--- src/rtl/counter_mon_pkg.sv ---
// Shared types, default widths and the upstream-counter prediction helper
// for counter_overflow_monitor.
package counter_mon_pkg;

    localparam int unsigned CNT_W_DEF  = 4;
    localparam int unsigned EXT_W_DEF  = 16;
    localparam int unsigned WRAP_W_DEF = 8;
    localparam int unsigned ERR_W      = 8;
    localparam int unsigned MAX_CNT_W  = 32;

    typedef enum logic [1:0] {
        SYNC  = 2'd0,
        TRACK = 2'd1,
        FAULT = 2'd2
    } mon_state_t;

    typedef struct packed {
        logic [MAX_CNT_W-1:0] cnt;
        logic                 ovf;
    } expect_t;

    // Predicts the next upstream value and overflow flag for a cnt_w-bit counter.
    function automatic expect_t next_expected(input logic [MAX_CNT_W-1:0] prev,
                                              input logic                 en,
                                              input int unsigned          cnt_w);
        logic [MAX_CNT_W:0]   span_s;
        logic [MAX_CNT_W-1:0] mask_s;
        expect_t              res_s;
        span_s    = ({{MAX_CNT_W{1'b0}}, 1'b1} << cnt_w) - {{MAX_CNT_W{1'b0}}, 1'b1};
        mask_s    = span_s[MAX_CNT_W-1:0];
        res_s.cnt = en ? ((prev + {{(MAX_CNT_W-1){1'b0}}, 1'b1}) & mask_s) : (prev & mask_s);
        res_s.ovf = en && ((prev & mask_s) == mask_s);
        return res_s;
    endfunction

endpackage

--- src/rtl/counter_overflow_monitor_sat_counter.sv ---
// Saturating up-counter with synchronous clear; holds at all-ones.
module sat_counter #(
    parameter int unsigned W = 8
) (
    input  logic         clk,
    input  logic         reset,
    input  logic         inc,
    input  logic         clear,
    output logic [W-1:0] count
);

    // Count register: clear beats increment, increment stops at all-ones.
    always_ff @(posedge clk or posedge reset) begin
        if (reset) begin
            count <= {W{1'b0}};
        end else if (clear) begin
            count <= {W{1'b0}};
        end else if (inc && (count != {W{1'b1}})) begin
            count <= count + {{(W-1){1'b0}}, 1'b1};
        end
    end

endmodule

--- src/rtl/counter_overflow_monitor.sv ---
// Protocol monitor for an enable-gated up-counter; rebuilds a wide count.
// MON_ERR_COUNT_EN adds err_count_out and makes faults self-resyncing.
module counter_overflow_monitor
    import counter_mon_pkg::*;
#(
    parameter int unsigned CNT_W  = CNT_W_DEF,
    parameter int unsigned EXT_W  = EXT_W_DEF,
    parameter int unsigned WRAP_W = WRAP_W_DEF
) (
    input  logic              clk,
    input  logic              reset,
    input  logic              enable_in,
    input  logic [CNT_W-1:0]  counter_in,
    input  logic              overflow_in,
    input  logic              clear_in,
    output logic [EXT_W-1:0]  ext_count_out,
    output logic [WRAP_W-1:0] wraps_out,
    output logic              mismatch_out,
    output logic              fault_out,
`ifdef MON_ERR_COUNT_EN
    output logic [ERR_W-1:0]  err_count_out,
`endif
    output logic [1:0]        state_out
);

    mon_state_t       state_r;
    logic [CNT_W-1:0] prev_cnt_r;
    logic             en_q_r;

    expect_t          exp_s;
    logic             match_s;
    logic             track_s;
    logic             bad_s;
    logic             wrap_inc_s;

    // Compare the live sample against what the previous sample predicts.
    always_comb begin
        exp_s      = next_expected(MAX_CNT_W'(prev_cnt_r), en_q_r, CNT_W);
        match_s    = (MAX_CNT_W'(counter_in) == exp_s.cnt) && (overflow_in == exp_s.ovf);
        track_s    = (state_r == TRACK) && !clear_in;
        bad_s      = track_s && !match_s;
        wrap_inc_s = track_s && match_s && exp_s.ovf;
    end

    // Tracking FSM with its registered outputs; a clear always wins over a violation.
    always_ff @(posedge clk or posedge reset) begin
        if (reset) begin
            state_r       <= SYNC;
            prev_cnt_r    <= {CNT_W{1'b0}};
            en_q_r        <= 1'b0;
            ext_count_out <= {EXT_W{1'b0}};
            mismatch_out  <= 1'b0;
            fault_out     <= 1'b0;
        end else begin
            prev_cnt_r   <= counter_in;
            en_q_r       <= enable_in;
            mismatch_out <= 1'b0;
            case (state_r)
                SYNC: begin
                    ext_count_out <= {{(EXT_W-CNT_W){1'b0}}, counter_in};
                    state_r       <= TRACK;
                end
                TRACK: begin
                    if (clear_in) begin
                        state_r <= SYNC;
                    end else if (match_s) begin
                        if (en_q_r) begin
                            ext_count_out <= ext_count_out + {{(EXT_W-1){1'b0}}, 1'b1};
                        end
                    end else begin
                        mismatch_out <= 1'b1;
                        fault_out    <= 1'b1;
`ifdef MON_ERR_COUNT_EN
                        state_r      <= SYNC;
`else
                        state_r      <= FAULT;
`endif
                    end
                end
                FAULT: begin
                    if (clear_in) begin
                        state_r   <= SYNC;
                        fault_out <= 1'b0;
                    end else begin
                        fault_out <= 1'b1;
                    end
                end
                default: begin
                    state_r <= SYNC;
                end
            endcase
`ifdef MON_ERR_COUNT_EN
            // Error history stays latched across resyncs until explicitly cleared.
            if (clear_in) begin
                fault_out <= 1'b0;
            end
`endif
        end
    end

    assign state_out = state_r;

    sat_counter #(.W(WRAP_W)) u_wraps (
        .clk   (clk),
        .reset (reset),
        .inc   (wrap_inc_s),
        .clear (1'b0),
        .count (wraps_out)
    );

`ifdef MON_ERR_COUNT_EN
    sat_counter #(.W(ERR_W)) u_errs (
        .clk   (clk),
        .reset (reset),
        .inc   (bad_s),
        .clear (1'b0),
        .count (err_count_out)
    );
`else
    logic unused_bad_s;
    assign unused_bad_s = bad_s;
`endif

endmodule

--- config.mk ---
export PLATFORM = ihp-sg13g2
export DESIGN_NAME = counter_overflow_monitor
export DESIGN_NICKNAME = d
export VERILOG_FILES = /design/src/rtl/counter_mon_pkg.sv /design/src/rtl/counter_overflow_monitor_sat_counter.sv /design/src/rtl/counter_overflow_monitor.sv
export SDC_FILE = /design/constraint.sdc
export NUM_CORES = 1
export LEC_CHECK = 0
export BUFFER_PORTS_ARGS = -buffer_cell sg13g2_buf_1
export CAP_MARGIN = 10
export CORE_AREA = 22 22 126 129
export CTS_CLUSTER_DIAMETER = 200
export CTS_CLUSTER_SIZE = 5
export DETAILED_ROUTE_END_ITERATION = 7
export DIE_AREA = 0 0 148 151
export PLACE_DENSITY = 0.53
export SYNTH_ARGS = -nofsm -noshare
export SYNTH_HDL_FRONTEND = slang
export SYNTH_SLANG_ARGS = --single-unit
--- constraint.sdc ---
create_clock -name clk -period 3.9 [get_ports clk]
set_input_delay 0.78 -clock clk [delete_from_list [all_inputs] [get_ports clk]]
set_output_delay 0.78 -clock clk [all_outputs]
set_load 0.1 [all_outputs]
# --- Word level (Yosys, flattened, before mapping) ---
# Cells that the tools add are included.
# W data, S select, Z words.
word_totals:
  inputBits: 9
  wordCells: 51
  register_bits: 33
  out_inout_bits: 28
op_classes:
  mux: 16
  n_addsub: 3
  n_eq_ne: 12
  n_reduce_logical: 13
op_table:
  columns: ["operator", "n"]
  rows:
  - ["$mux W16", 3]
  - ["$pmux W16 S2", 1]
  - ["$add A16 B1 Y16 const B", 1]
  - ["$ne A2 B2 Y1 const B", 5]
  - ["$add A8 B1 Y8 const B", 1]
  - ["$ne A8 B8 Y1 const B", 1]
  - ["$logic_and A1 B1 Y1", 6]
  - ["$mux W1", 6]
  - ["$mux W2", 3]
  - ["$pmux W2 S3", 1]
  - ["$add A4 B1 Y4 const B", 1]
  - ["$eq A4 B4 Y1", 1]
  - ["$eq A4 B4 Y1 const B", 1]
  - ["$mux W4", 1]
  - ["$reduce_and A4 Y1", 1]
  - ["$reduce_bool A2 Y1", 2]
  - ["$ne A3 B3 Y1 const B", 1]
  - ["$reduce_and A3 Y1", 1]
  - ["$eq A2 B1 Y1 const B", 1]
  - ["$eq A2 B2 Y1 const B", 1]
  - ["$logic_not A2 Y1", 1]
  - ["$pmux W1 S2", 1]
  - ["$reduce_and A2 Y1", 1]
  - ["$eq A1 B1 Y1", 1]
  - ["$logic_not A1 Y1", 1]

# --- Logic depth before layout (Yosys ltp) ---
# Gate-level depths: netlist of run 1.
logic_depth:
  word_depth: 7
  ltp_mapped: 9
  mapped_depth_nobuf: 6

# --- Modules after synthesis ---
# A second synthesis of run 1 with hierarchy kept.
unflattened:
  hier_cells: 204
  area_unflattened_um2: 3298.4
modules_own_cells:
  columns: ["mod", "instances", "area_per_inst_um2", "cells_per_inst", "seq_area_each_um2"]
  rows:
  - ["counter_overflow_monitor", 1, 2576.3, 161, 1224.7]
  - ["sat_counter", 1, 722.1, 43, 391.9]

# --- Worst setup path after synthesis of run 1 ---
# OpenSTA, ideal clock, no wires.
synth_path:
  path_type: "input to register"
  startpoint: "input counter_in[3]"
  endpoint: "register u_wraps.count[5]"
  n_path_buf: 1
  required_ns: 3.762
  path_stages: 7
  t_arrival_ns: 1.656
  slack_ns: 2.106
  setup_time_ns: 0.138
  cell_sequence: "xnor2_1 nor2b_1 a221oi_1 buf_4 nor3_2 nand4_1 xnor2_1"
synth_via:
  elab_chain_len: 5
synth_rtl:
  columns: ["item", "line", "text"]
  rows:
  - ["start: declaration", "counter_overflow_monitor.sv:13", "input logic [CNT_W-1:0] counter_in,"]
  - ["$eq A4 B4 Y1", "counter_overflow_monitor.sv:39", "match_s = (MAX_CNT_W'(counter_in) == exp_s.cnt) && (overflow_in == exp_s.ovf);"]
  - ["$logic_and A1 B1 Y1", "counter_overflow_monitor.sv:39", null]
  - ["$logic_and A1 B1 Y1 (2 in a row)", "counter_overflow_monitor.sv:42", "wrap_inc_s = track_s && match_s && exp_s.ovf;"]
  - ["$logic_and A1 B1 Y1", "counter_overflow_monitor_sat_counter.sv:18", "end else if (inc && (count != {W{1'b1}})) begin"]
  - ["end signal: assignment", "counter_overflow_monitor_sat_counter.sv:15", "count <= {W{1'b0}};"]
  - ["end signal: assignment", "counter_overflow_monitor_sat_counter.sv:17", "count <= {W{1'b0}};"]
  - ["end signal: assignment", "counter_overflow_monitor_sat_counter.sv:19", "count <= count + {{(W-1){1'b0}}, 1'b1};"]
  - ["end: declaration", "counter_overflow_monitor_sat_counter.sv:9", "output logic [W-1:0] count"]
# No other way between the ends.
# A chain may end at the register's enable or synchronous reset.

# --- Worst setup path in the final report of run 1 ---
layout_path:
  startpoint: "input counter_in[3]"
  endpoint: "register ext_count_out[7]"
layout_via:
  elab_chain_len: 4
layout_rtl:
  columns: ["item", "line", "text"]
  rows:
  - ["$eq A4 B4 Y1", "counter_overflow_monitor.sv:39", null]
  - ["$logic_and A1 B1 Y1", "counter_overflow_monitor.sv:39", null]
  - ["$ne A2 B2 Y1 (no source line)", null, null]
  - ["$reduce_and A4 Y1 (no source line)", null, null]
  - ["end signal: assignment", "counter_overflow_monitor.sv:51", "ext_count_out <= {EXT_W{1'b0}};"]
  - ["end signal: assignment", "counter_overflow_monitor.sv:60", "ext_count_out <= {{(EXT_W-CNT_W){1'b0}}, counter_in};"]
  - ["end signal: assignment", "counter_overflow_monitor.sv:68", "ext_count_out <= ext_count_out + {{(EXT_W-1){1'b0}}, 1'b1};"]
  - ["end: declaration", "counter_overflow_monitor.sv:16", "output logic [EXT_W-1:0] ext_count_out,"]
# No other way between the ends.

==> results.md, run 1 <==
- Status: finished clean
- Net Sw Power: about 0.33 mW
- CTS Buf Count: 9
- Routed WL: between 5000 and 6000 um
- Clock Pin Slew Worst Setup and Hold Paths: ~0.04 ns
- Synthesized Nets: ~190
- Vias per cell: 5.92
- Power density cells: approximately 270 nW/um2
- Initial Util: 0.288
- # IOs: 37
- WP data arrival: 2.22 ns
- Sequential power share: 0.541
- Clock root cell: buf_4
- # diodes: 0
- Antenna violations before repair: 0
- CP Capture Type: flip-flop
- Setup TNS: 0 ns
- Slowest CP cell: a221oi_1
- WL/cell: ~25 um
- Nets: between 200 and 250
- Relative slew slack: 0.813
- Tap Cells: 0
- H-tree depth: 3
- Sw frac: 0.335
- Syn Area/Cell: roughly 17 um2
- Max-fanout violation count: 0
- Leak Pwr: around 470 nW
- Final worst path period need: 2.12 ns
- Max Slew Vio Count: 0
- GPL Wtd Cong: between 0.4 and 0.5
- Clock tree buffer depth: 2
- Logic pwr share: 0.282
- RSZ-0062 raised after global routing: no
- Total track usage: 0.0403
- Vias post-DR: ~1400
- Worst path max stage delay: about 0.41 ns
- Int Pwr: 0.652 mW
- Register bit count reported by yosys: 33
- Clock net sink count: 33
- Cell area after synthesis: ~3200 um2
- Critical Path Most Common Cell: buf_1
- Hold-fix buffers at CTS: 0
- Post_cts resized: 0
- Core Area: 11000 um2
- Number of remaining DRC errors: 0
- Num rows: 28
- Worst path cell trace: buf_1 > xnor2_1 > and2_1 > a221oi_1 > buf_1 > buf_1 > nor4_1 > xnor2_1 > nor2_1
- Seq/Total Area, Yosys: 0.511
- Max IR drop VDD: approximately 3.1 mV
- Number of global-route vias before repair: around 1500
- DIE AREA: approximately 22000 um2
- Die X: ~150 um
- Layout cell share with drive strength beyond 1: 0.0544
- Port Buffers: 36
- Die height: 151 um
- Post-DP HPWL: 4700 um
- Hold Fails Final Rpt: 0
- FMAX: 473 MHz
- CP Max Fanout: 7
- Worst Clk Skew: around 0.0025 ns
- Largest net degree at the start of global routing: 9
- Total of max-cap violations: 0
- Synth warn: 1
- Final setup violation count: 0
- Synth-to-Final Area Change: 13.4%
- Clk Latency, worst-skew pair: approximately 0.23 ns
- Final std cells w/o fill: ~240
- Fin crit share: 0.543
- Worst Setup Start Kind: input port
- Remaining Overflow, GRT: 0
- Crit path kind: input port to flip-flop
- Clock network power share: 0.177
- CTS tree: done
- Drt pass-1 iters: 4
- Worst-Margin Slew: about 0.47 ns
- CP required: ~4.0 ns
- Cell count after synthesis: between 150 and 200
- Post-DRT Antenna Nets: 0
- First-iteration detailed-routing DRC count: 58
- Hold WC Path Type: flip-flop to flip-flop
- Inst Count DP: approximately 220
- First-pass GRT wire length: between 9000 and 10000 um
- Post-CTS Repair Setup Buffers: 0
- Netlist cell types: 26
worst paths after layout:
kind	from	to	slack [ns]	cells past startpoint
min in group asynchronous	reset	u_wraps.count[7]	0.84	2
max reg2reg	en_q_r	ext_count_out[7]	1.90	8
max in group asynchronous	reset	ext_count_out[7]	2.56	4
max	counter_in[3]	ext_count_out[7]	1.78	9
min reg2reg	u_wraps.count[5]	u_wraps.count[5]	0.30	1
min	u_wraps.count[5]	u_wraps.count[5]	0.30	1
flip-flops by register name, indices dropped and copies added, names as in the netlist:
name,cells
prev_cnt_r,4
u_wraps.count,8
en_q_r,1
state_out,2
mismatch_out,1
fault_out,1
ext_count_out,16
synth_stat cells:
cell | count | share of area
dfrbpq_1 | 33 | 0.51
nor2_1 | 23 | 0.053
xnor2_1 | 19 | 0.087
inv_1 | 13 | 0.022
nand2_1 | 12 | 0.028
nor4_1 | 12 | 0.041
nand3_1 | 9 | 0.026
and2_1 | 8 | 0.023
o21ai_1 | 7 | 0.020
a221oi_1 | 6 | 0.028
nand4_1 | 6 | 0.021
buf_4 | 5 | 0.023
and4_1 | 4 | 0.018
nor3_1 | 4 | 0.011
or2_1 | 3 | 0.0086
xor2_1 | 3 | 0.014
a21oi_1 | 2 | 0.0057
nand2b_1 | 2 | 0.0057
nand3b_1 | 2 | 0.0080
nor2b_1 | 2 | 0.0057
nor3_2 | 2 | 0.010
nor4_2 | 2 | 0.014
a21o_1 | 1 | 0.0040
buf_1 | 1 | 0.0023
mux2_1 | 1 | 0.0057
or4_1 | 1 | 0.0046
metrics by stage:
stage | hold slack, ns | instance area [um2] | setup WS [ns] | utilization | power (mW)
after detailed placement | 0.295 | 3420 | 1.57 | 0.312 | 0.816
after global routing | 0.321 | 3590 | 1.65 | 0.327 | 1.03
after CTS | 0.307 | 3590 | 1.80 | 0.327 | 0.992
after floorplan | 0.428 | 3160 | 2.11 | - | 0.759
after global placement | 0.288 | 3420 | 1.70 | 0.312 | 0.819
final | 0.300 | 3590 | 1.78 | 0.327 | 0.980
layout by cell type, fill, tap and decap left out, drive strengths merged:
cell type | netlist | final
or2 | 3 | 3
nor3 | 6 | 6
nand2b | 2 | 2
and4 | 4 | 4
a21oi | 2 | 2
dfrbpq | 33 | 33
and2 | 8 | 8
nand3 | 9 | 9
buf | 6 | 55
xor2 | 3 | 3
o21ai | 7 | 7
a221oi | 6 | 6
a21o | 1 | 1
nor2 | 23 | 23
nor2b | 2 | 2
nand3b | 2 | 2
xnor2 | 19 | 19
nand2 | 12 | 12
nand4 | 6 | 6
or4 | 1 | 1
mux2 | 1 | 1
nor4 | 14 | 14
inv | 13 | 20
power by group through the flow:
stage | Sequential (mW) | Clock (mW) | Combinational [mW]
2_1_floorplan | 0.659 | 0 | 0.0997
3_3_place_gp | 0.536 | 0 | 0.283
3_5_place_dp | 0.536 | 0 | 0.280
4_1_cts | 0.531 | 0.180 | 0.281
5_1_grt | 0.534 | 0.196 | 0.298
6_report | 0.531 | 0.173 | 0.276
cells by family after synthesis:
family | synth area share
buffers and inverters | 0.0476
AO/OA/AOI/OAI | 0.0573
AND/OR/NAND/NOR | 0.278
flip-flops | 0.511
XOR/XNOR | 0.101
multiplexers | 0.00573
worst max-delay path, delay by kind of cell:
kind / cells / cell delay, ns
buffers and inverters: 3 / 0.51
AO/OA/AOI/OAI: 1 / 0.41
AND/OR/NAND/NOR: 3 / 0.26
XOR/XNOR: 2 / 0.25
cell type report:
cell class / count / area [um2]
flip-flops and latches: 33 / 1620
fillers: 754 / 7390
clock buffers: 9 / 131
clock inverters: 7 / 38.1
multi-input cells: 131 / 1400
inverters: 13 / 70.8
repair buffers: 46 / 334
per-layer routing:
metal / vias to the layer above / global-route usage / wire [um]
Metal1: 771 / - / -
Metal2: 631 / 0.100 / 3090
Metal3: 13 / 0.0655 / 2790
Metal4: 0 / 0 / 68
Metal5: - / 0 / 0
No activity file was read; power rests on OpenSTA's default activity.
==> run 2, diff against run 1 <==
--- a/config.mk
+++ b/config.mk
@@ -5,14 +5,15 @@
 export SDC_FILE = /design/constraint.sdc
 export NUM_CORES = 1
 export LEC_CHECK = 0
+export ABC_AREA = 1
 export BUFFER_PORTS_ARGS = -buffer_cell sg13g2_buf_1
 export CAP_MARGIN = 10
-export CORE_AREA = 22 22 126 129
+export CORE_AREA = 22 22 131 134
 export CTS_CLUSTER_DIAMETER = 200
 export CTS_CLUSTER_SIZE = 5
 export DETAILED_ROUTE_END_ITERATION = 7
-export DIE_AREA = 0 0 148 151
-export PLACE_DENSITY = 0.53
+export DIE_AREA = 0 0 153 156
+export PLACE_DENSITY = 0.52
 export SYNTH_ARGS = -nofsm -noshare
 export SYNTH_HDL_FRONTEND = slang
 export SYNTH_SLANG_ARGS = --single-unit
==> constraint.sdc (replaced) <==
create_clock -name clk -period 1.99 [get_ports clk]
set_input_delay 0.398 -clock clk [delete_from_list [all_inputs] [get_ports clk]]
set_output_delay 0.398 -clock clk [all_outputs]
set_load 0.1 [all_outputs]
==> results.md, run 2 <==
- WP data arrival: 1.65 ns (-0.57 ns)
- Area of the multi-input gates: 1630 um2 (+16%)
- Largest net degree at the start of global routing: 9 (unchanged)
- Routed WL: 6570 um (+10%)
- Worst Setup Start Kind: flip-flop
- Cell area after synthesis: 3480 um2 (+9.9%)
- Port Buffers: 36 (unchanged)
- Hold WC Path Type: input port to flip-flop
- Synthesized Nets: 264 (+38%)
- Power density cells: 526 nW/um2 (+92%)
- RSZ-0062 raised after global routing: no
- CTS Buf Count: 9 (unchanged)
- Syn Area/Cell: 13.6 um2 (-21%)
- Status: finished clean
- Pre-CTS setup slack: 0.260 ns (-1.31 ns)
- Max-fanout violation count: 0 (unchanged)
- Post_cts resized: 0 (unchanged)
- Num rows: 29 (+3.6%)
- Layout cell share with drive strength beyond 1: 0.0601 (+0.00573)
- Synth area leaders: dfrbpq_1 47%, nand2_1 13%, nand3_1 8.4%, nor2_1 5.4%, inv_1 4.1%
- Max IR drop VDD: 3.54 mV (+14%)
- Relative slew slack: 0.829 (+0.0161)
- Critical Path Most Common Cell: nand3_1
- Final worst path period need: between 1.5 and 2 ns
- Top cell type by total area after synthesis: dfrbpq_1
- Clock Pin Slew Worst Setup and Hold Paths: 0.04 ns (about the same)
- Register bit count reported by yosys: 33 (unchanged)
- Netlist cell types: 23 (-12%)
- Setup TNS: 0 ns (unchanged)
- Hold Fails Final Rpt: 0 (unchanged)
- Nets: 320 (+32%)
- Post-DRT Antenna Nets: 0 (unchanged)
- First-pass GRT wire length: 10300 um (+7.6%)
- Worst path max stage delay: 0.23 ns (-0.18 ns)
- Remaining Overflow, GRT: 0 (unchanged)
- Tap Cells: 0 (unchanged)
- Cell count after synthesis: 255 (+39%)
- CP required: 2.10 ns (-1.90 ns)
- Top flop regs: ext_count_out: 16 flops, u_wraps.count: 8 flops, prev_cnt_r: 4 flops
- Post-DP HPWL: 5320 um (+13%)
- Leak Pwr: 499 nW (+6.7%)
- Post-CTS Repair Setup Buffers: 0 (unchanged)
- Clock net sink count: 33 (unchanged)
- Final std cells w/o fill: 316 (+32%)
- WL/cell: 20.8 um (-16%)
- Hold-fix buffers at CTS: 0 (unchanged)
- Die height: 156 um (+3.3%)
- Clock tree buffer depth: 2 (unchanged)
- Clock root cell: buf_4
- Core Area: 11900 um2 (+8.4%)
- Worst Clk Skew: 0.00648 ns (+0.00395 ns)
- Crit path kind: flip-flop to flip-flop
- Most frequent cells in the layout: 64 x nand2_1, 52 x buf_1, 33 x inv_1, 33 x dfrbpq_1, 32 x nand3_1
- Slowest CP cell: dfrbpq_1
- CTS tree: done
- Worst-Margin Slew: 0.428 ns (-0.0404 ns)
- Max reg flops: 16 (unchanged)
- Clk Latency, worst-skew pair: 0.23 ns (about the same)
- CP Capture Type: flip-flop
- DIE AREA: 23900 um2 (+6.8%)
- Post-synth top area share: 0.465 (-0.0459)
- Die X: 153 um (+3.4%)
- Fin crit share: 0.774
- Register Area: 1620 um2 (unchanged)
- # IOs: 37 (unchanged)
- First-iteration detailed-routing DRC count: 101 (+74%)
- Inst Count DP: 300 (+35%)
- Number of global-route vias before repair: 1693 (+10%)
- Flop-to-flop setup slack: 0.45 ns (-1.45 ns)
- Commonest cells in the netlist: 64 x nand2_1, 33 x dfrbpq_1, 32 x nand3_1
- FMAX: 649 MHz
- Seq/Total Area, Yosys: 0.465 (-0.0459)
- Vias post-DR: 1658 (+17%)
- Total of max-cap violations: 0 (unchanged)
- CP Max Fanout: 8 (+1)
- Final setup violation count: 0 (unchanged)
- Most frequent cell after synthesis: nand2_1
- Total track usage: 0.0389 (-0.00132)
- Vias per cell: 5.25 (-11%)
- Biggest register: ext_count_out
- H-tree depth: 3 (unchanged)
- GPL Wtd Cong: 0.499 (+1.7%)
- Synth-to-Final Area Change: 13.5%
- Synth warn: 1 (unchanged)
- Antenna violations before repair: 0 (unchanged)
- Number of remaining DRC errors: 0 (unchanged)
- Fillers: 841 (+12%)
- # diodes: 0 (unchanged)
- Final core utilization: 0.332 (+0.00497)
- Drt pass-1 iters: 4 (unchanged)
- Worst path cell trace: nand2_2 > nor2_2 > nand3_1 > nand3_1 > nand3_1 > nor2_2 > nand3_1 > buf_1 > buf_1 > nand3_1 > nand2_1
- Max Slew Vio Count: 0 (unchanged)
- Final setup margin: 0.449 ns (-1.33 ns)
- Post-synth top flop: dfrbpq_1
- Most common cell after layout, fill and taps aside: nand2_1
- Initial Util: 0.292 (+0.00398)
==> run 2: changes by cell type after synthesis, sizes merged, moves of 6 or more <==
cell | before | now
a21oi | 2 | 13
a221oi | 6 | 0
and2 | 8 | 2
inv | 13 | 28
nand2 | 12 | 67
nand3 | 9 | 32
nor2 | 23 | 29
nor3 | 6 | 15
nor4 | 14 | 0
xnor2 | 19 | 8
==> run 2: final timing paths <==
kind                                  start           endpoint  cells past startpoint
setup / recovery              prev_cnt_r[0]   ext_count_out[9]                     11
hold / removal                    enable_in             en_q_r                      1
setup reg to reg              prev_cnt_r[0]   ext_count_out[9]                     11
hold reg to reg            u_wraps.count[3]   u_wraps.count[3]                      2
max in group asynchronous             reset   u_wraps.count[5]                      4
min in group asynchronous             reset  ext_count_out[10]                      2
==> run 2: worst max-delay path: cells and delay by family (launching register included) <==
| kind | cells | cell delay [ns] |
|---|---|---|
| flip-flops | 1 | 0.23 |
| AND/OR/NAND/NOR | 9 | 0.91 |
| buffers and inverters | 2 | 0.29 |
==> run 2: power by group <==
group          total [mW]  internal (mW)  switching (mW)
Sequential           1.06           1.01          0.0522
Combinational       0.662          0.137           0.525
Clock               0.349          0.176           0.173
==> run 2: stage by stage <==
stage / power [mW] / hold WS, ns / area, um2
4_1_cts: 2.10 / 0.249 / 3950
3_5_place_dp: 1.75 / 0.294 / 3780
6_report: 2.08 / 0.253 / 3950
5_1_grt: 2.18 / 0.229 / 3950
3_3_place_gp: 1.75 / 0.289 / 3780
2_1_floorplan: 1.62 / 0.430 / 3480
==> run 2: logic make-up (layout without fill, tap and decap cells) <==
group | after synthesis | count (layout) | synth area share
AO/OA/AOI/OAI | 16 | 16 | 0.0418
XOR/XNOR | 10 | 10 | 0.0418
buffers and inverters | 35 | 96 | 0.0668
flip-flops | 33 | 33 | 0.465
AND/OR/NAND/NOR | 161 | 161 | 0.385
==> run 2: per-layer routing <==
layer	global-route usage	up-vias	wire, um	share of wire
Metal1	-	961	-	-
Metal2	0.101	691	3740	0.57
Metal3	0.0598	6	2810	0.43
Metal4	0	0	17	0.0026
Metal5	0	-	0	0
==> run 2: final cells by class <==
cell class | count | area share
inverter | 28 | 0.0395
clock buffer | 9 | 0.0331
multi-input combinational | 187 | 0.412
sequential | 33 | 0.410
timing repair buffer | 52 | 0.0956
clock inverter | 7 | 0.00966
==> run 3, diff against run 2 <==
==> constraint.sdc (replaced) <==
create_clock -name clk -period 1.5 [get_ports clk]
set_input_delay 0.3 -clock clk [delete_from_list [all_inputs] [get_ports clk]]
set_output_delay 0.3 -clock clk [all_outputs]
set_load 0.1 [all_outputs]
==> results.md, run 3 (synthesis gave the netlist of run 2 again) <==
- Clock Pin Slew Worst Setup and Hold Paths: 0.04 ns (about the same)
- Layout cell share with drive strength beyond 1: 0.113 (+0.0526)
- Fillers: 829 (-1.4%)
- Core Area: 11900 um2 (unchanged)
- Biggest register: ext_count_out
- Final setup margin: 0.120 ns (-0.329 ns)
- Final core utilization: 0.349 (+0.0169)
- Nets: 341 (+6.6%)
- # diodes: 0 (unchanged)
- Remaining Overflow, GRT: 0 (unchanged)
- Die X: 153 um (unchanged)
- Final worst path period need: 1.38 ns (-0.161 ns)
- Max reg flops: 16 (unchanged)
- Hold-fix buffers at CTS: 0 (unchanged)
- Fin crit share: 0.920 (+0.146)
- Tap Cells: 0 (unchanged)
- Synth-to-Final Area Change: 19.3%
- Most frequent cells in the layout: 66 x buf_1, 63 x nand2_1, 33 x inv_1
- Area of the multi-input gates: 1640 um2 (+0.89%)
- WL/cell: 20.7 um (-0.50%)
- Number of remaining DRC errors: 0 (unchanged)
- Total of max-cap violations: 0 (unchanged)
- Total Power: 2.81 mW (+35%)
- Max Slew Vio Count: 0 (unchanged)
- Antenna violations before repair: 0 (unchanged)
- # IOs: 37 (unchanged)
- Max IR drop VDD: 5.52 mV (+56%)
- Post-route cell area: 4150 um2 (+5.1%)
- Worst path cell trace: nand2_2 > nor2_2 > nand3_1 > nand3_1 > nand3_1 > nor2_2 > nand3_1 > buf_4 > buf_1 > nand3_1 > nand2_1
- Critical Path Most Common Cell: nand3_1
- Power density cells: 678 nW/um2 (+29%)
- Worst Clk Skew: 0.00555 ns (-0.000935 ns)
- Drt pass-1 iters: 4 (unchanged)
- CTS Buf Count: 9 (unchanged)
- Die height: 156 um (unchanged)
- Register Area: 1630 um2 (+1.0%)
- Port Buffers: 36 (unchanged)
- Crit path kind: flip-flop to flip-flop
- Hold WC Path Type: input port to flip-flop
- Leak Pwr: 488 nW (-2.0%)
- First-iteration detailed-routing DRC count: 66 (-35%)
- CTS tree: done
- Clock tree buffer depth: 2 (unchanged)
- Hold Fails Final Rpt: 0 (unchanged)
- Hold slack: 0.181 ns (-0.0722 ns)
- Status: finished clean
- Vias per cell: 5.34 (+1.9%)
- Setup TNS: 0 ns (unchanged)
- Number of global-route vias before repair: 1798 (+6.2%)
- Vias post-DR: 1801 (+8.6%)
- First-pass GRT wire length: 10900 um (+5.8%)
- Slowest CP cell: dfrbpq_2
- Initial Util: 0.292 (unchanged)
- Post-DRT Antenna Nets: 0 (unchanged)
- Worst Setup Start Kind: flip-flop
- CP required: 1.61 ns (-0.49 ns)
- Clk Latency, worst-skew pair: 0.23 ns (about the same)
- Num rows: 29 (unchanged)
- CP bufs+invs: 2 (unchanged)
- Final std cells w/o fill: 337 (+6.6%)
- Pre-CTS setup slack: 0.00876 ns (-0.251 ns)
- H-tree depth: 3 (unchanged)
- Largest net degree at the start of global routing: 9 (unchanged)
- Inst Count DP: 310 (+3.3%)
- Post-DP HPWL: 5450 um (+2.4%)
- Final setup violation count: 0 (unchanged)
- Relative slew slack: 0.828 (-0.00128)
- Post-DP Area: 3880 um2 (+2.6%)
- Worst path max stage delay: 0.21 ns (-0.02 ns)
- FMAX: 725 MHz (+12%)
- Total track usage: 0.0413 (+0.00239)
- Top flop regs: ext_count_out: 16 flops, u_wraps.count: 8 flops, prev_cnt_r: 4 flops
- GPL Wtd Cong: 0.497 (-0.42%)
- CP Max Fanout: 6 (-2)
- DIE AREA: 23900 um2 (unchanged)
- Clock net sink count: 33 (unchanged)
- Worst-Margin Slew: 0.432 ns (+0.00322 ns)
- Most common cell after layout, fill and taps aside: buf_1
- Routed WL: 6970 um (+6.1%)
- Top cell family by delay on the critical path: simple AND/OR/NAND/NOR gates
- CP Capture Type: flip-flop
- WP data arrival: 1.49 ns (-0.16 ns)
- Clock root cell: buf_4
- Max-fanout violation count: 0 (unchanged)
## run 3: path summary, 6_finish.rpt
path	from	endpoint	slack (ns)	cells past startpoint
setup / recovery	prev_cnt_r[1]	ext_count_out[14]	0.12	11
hold / removal	enable_in	en_q_r	0.18	1
setup reg to reg	prev_cnt_r[1]	ext_count_out[14]	0.12	11
hold reg to reg	u_wraps.count[0]	u_wraps.count[0]	0.30	1
max in group asynchronous	reset	en_q_r	0.79	3
min in group asynchronous	reset	ext_count_out[10]	0.39	2
## run 3: where the power goes
part           total, mW  switching (mW)  internal, mW
sequential          1.43          0.0750          1.35
combinational      0.920           0.712         0.208
clock              0.464           0.230         0.234
## run 3: layout make-up
class / count / share of cell area
Clock buffer: 9 / 0.0315
Clock inverter: 7 / 0.00919
Inverter: 28 / 0.0376
Multi-Input combinational cell: 187 / 0.396
Sequential cell: 33 / 0.394
Timing Repair Buffer: 73 / 0.132
## run 3: routing by layer
metal,part of all wire,global-route usage,wire (um)
Metal5,0,0,0
Metal4,0.012,0,87
Metal3,0.44,0.0637,3040
Metal2,0.55,0.107,3840
## run 3: what timing repair did
action,4_1_cts,5_1_grt
endpoints found under the setup margin,0,20
resized for setup,0,7
setup buffers,0,11
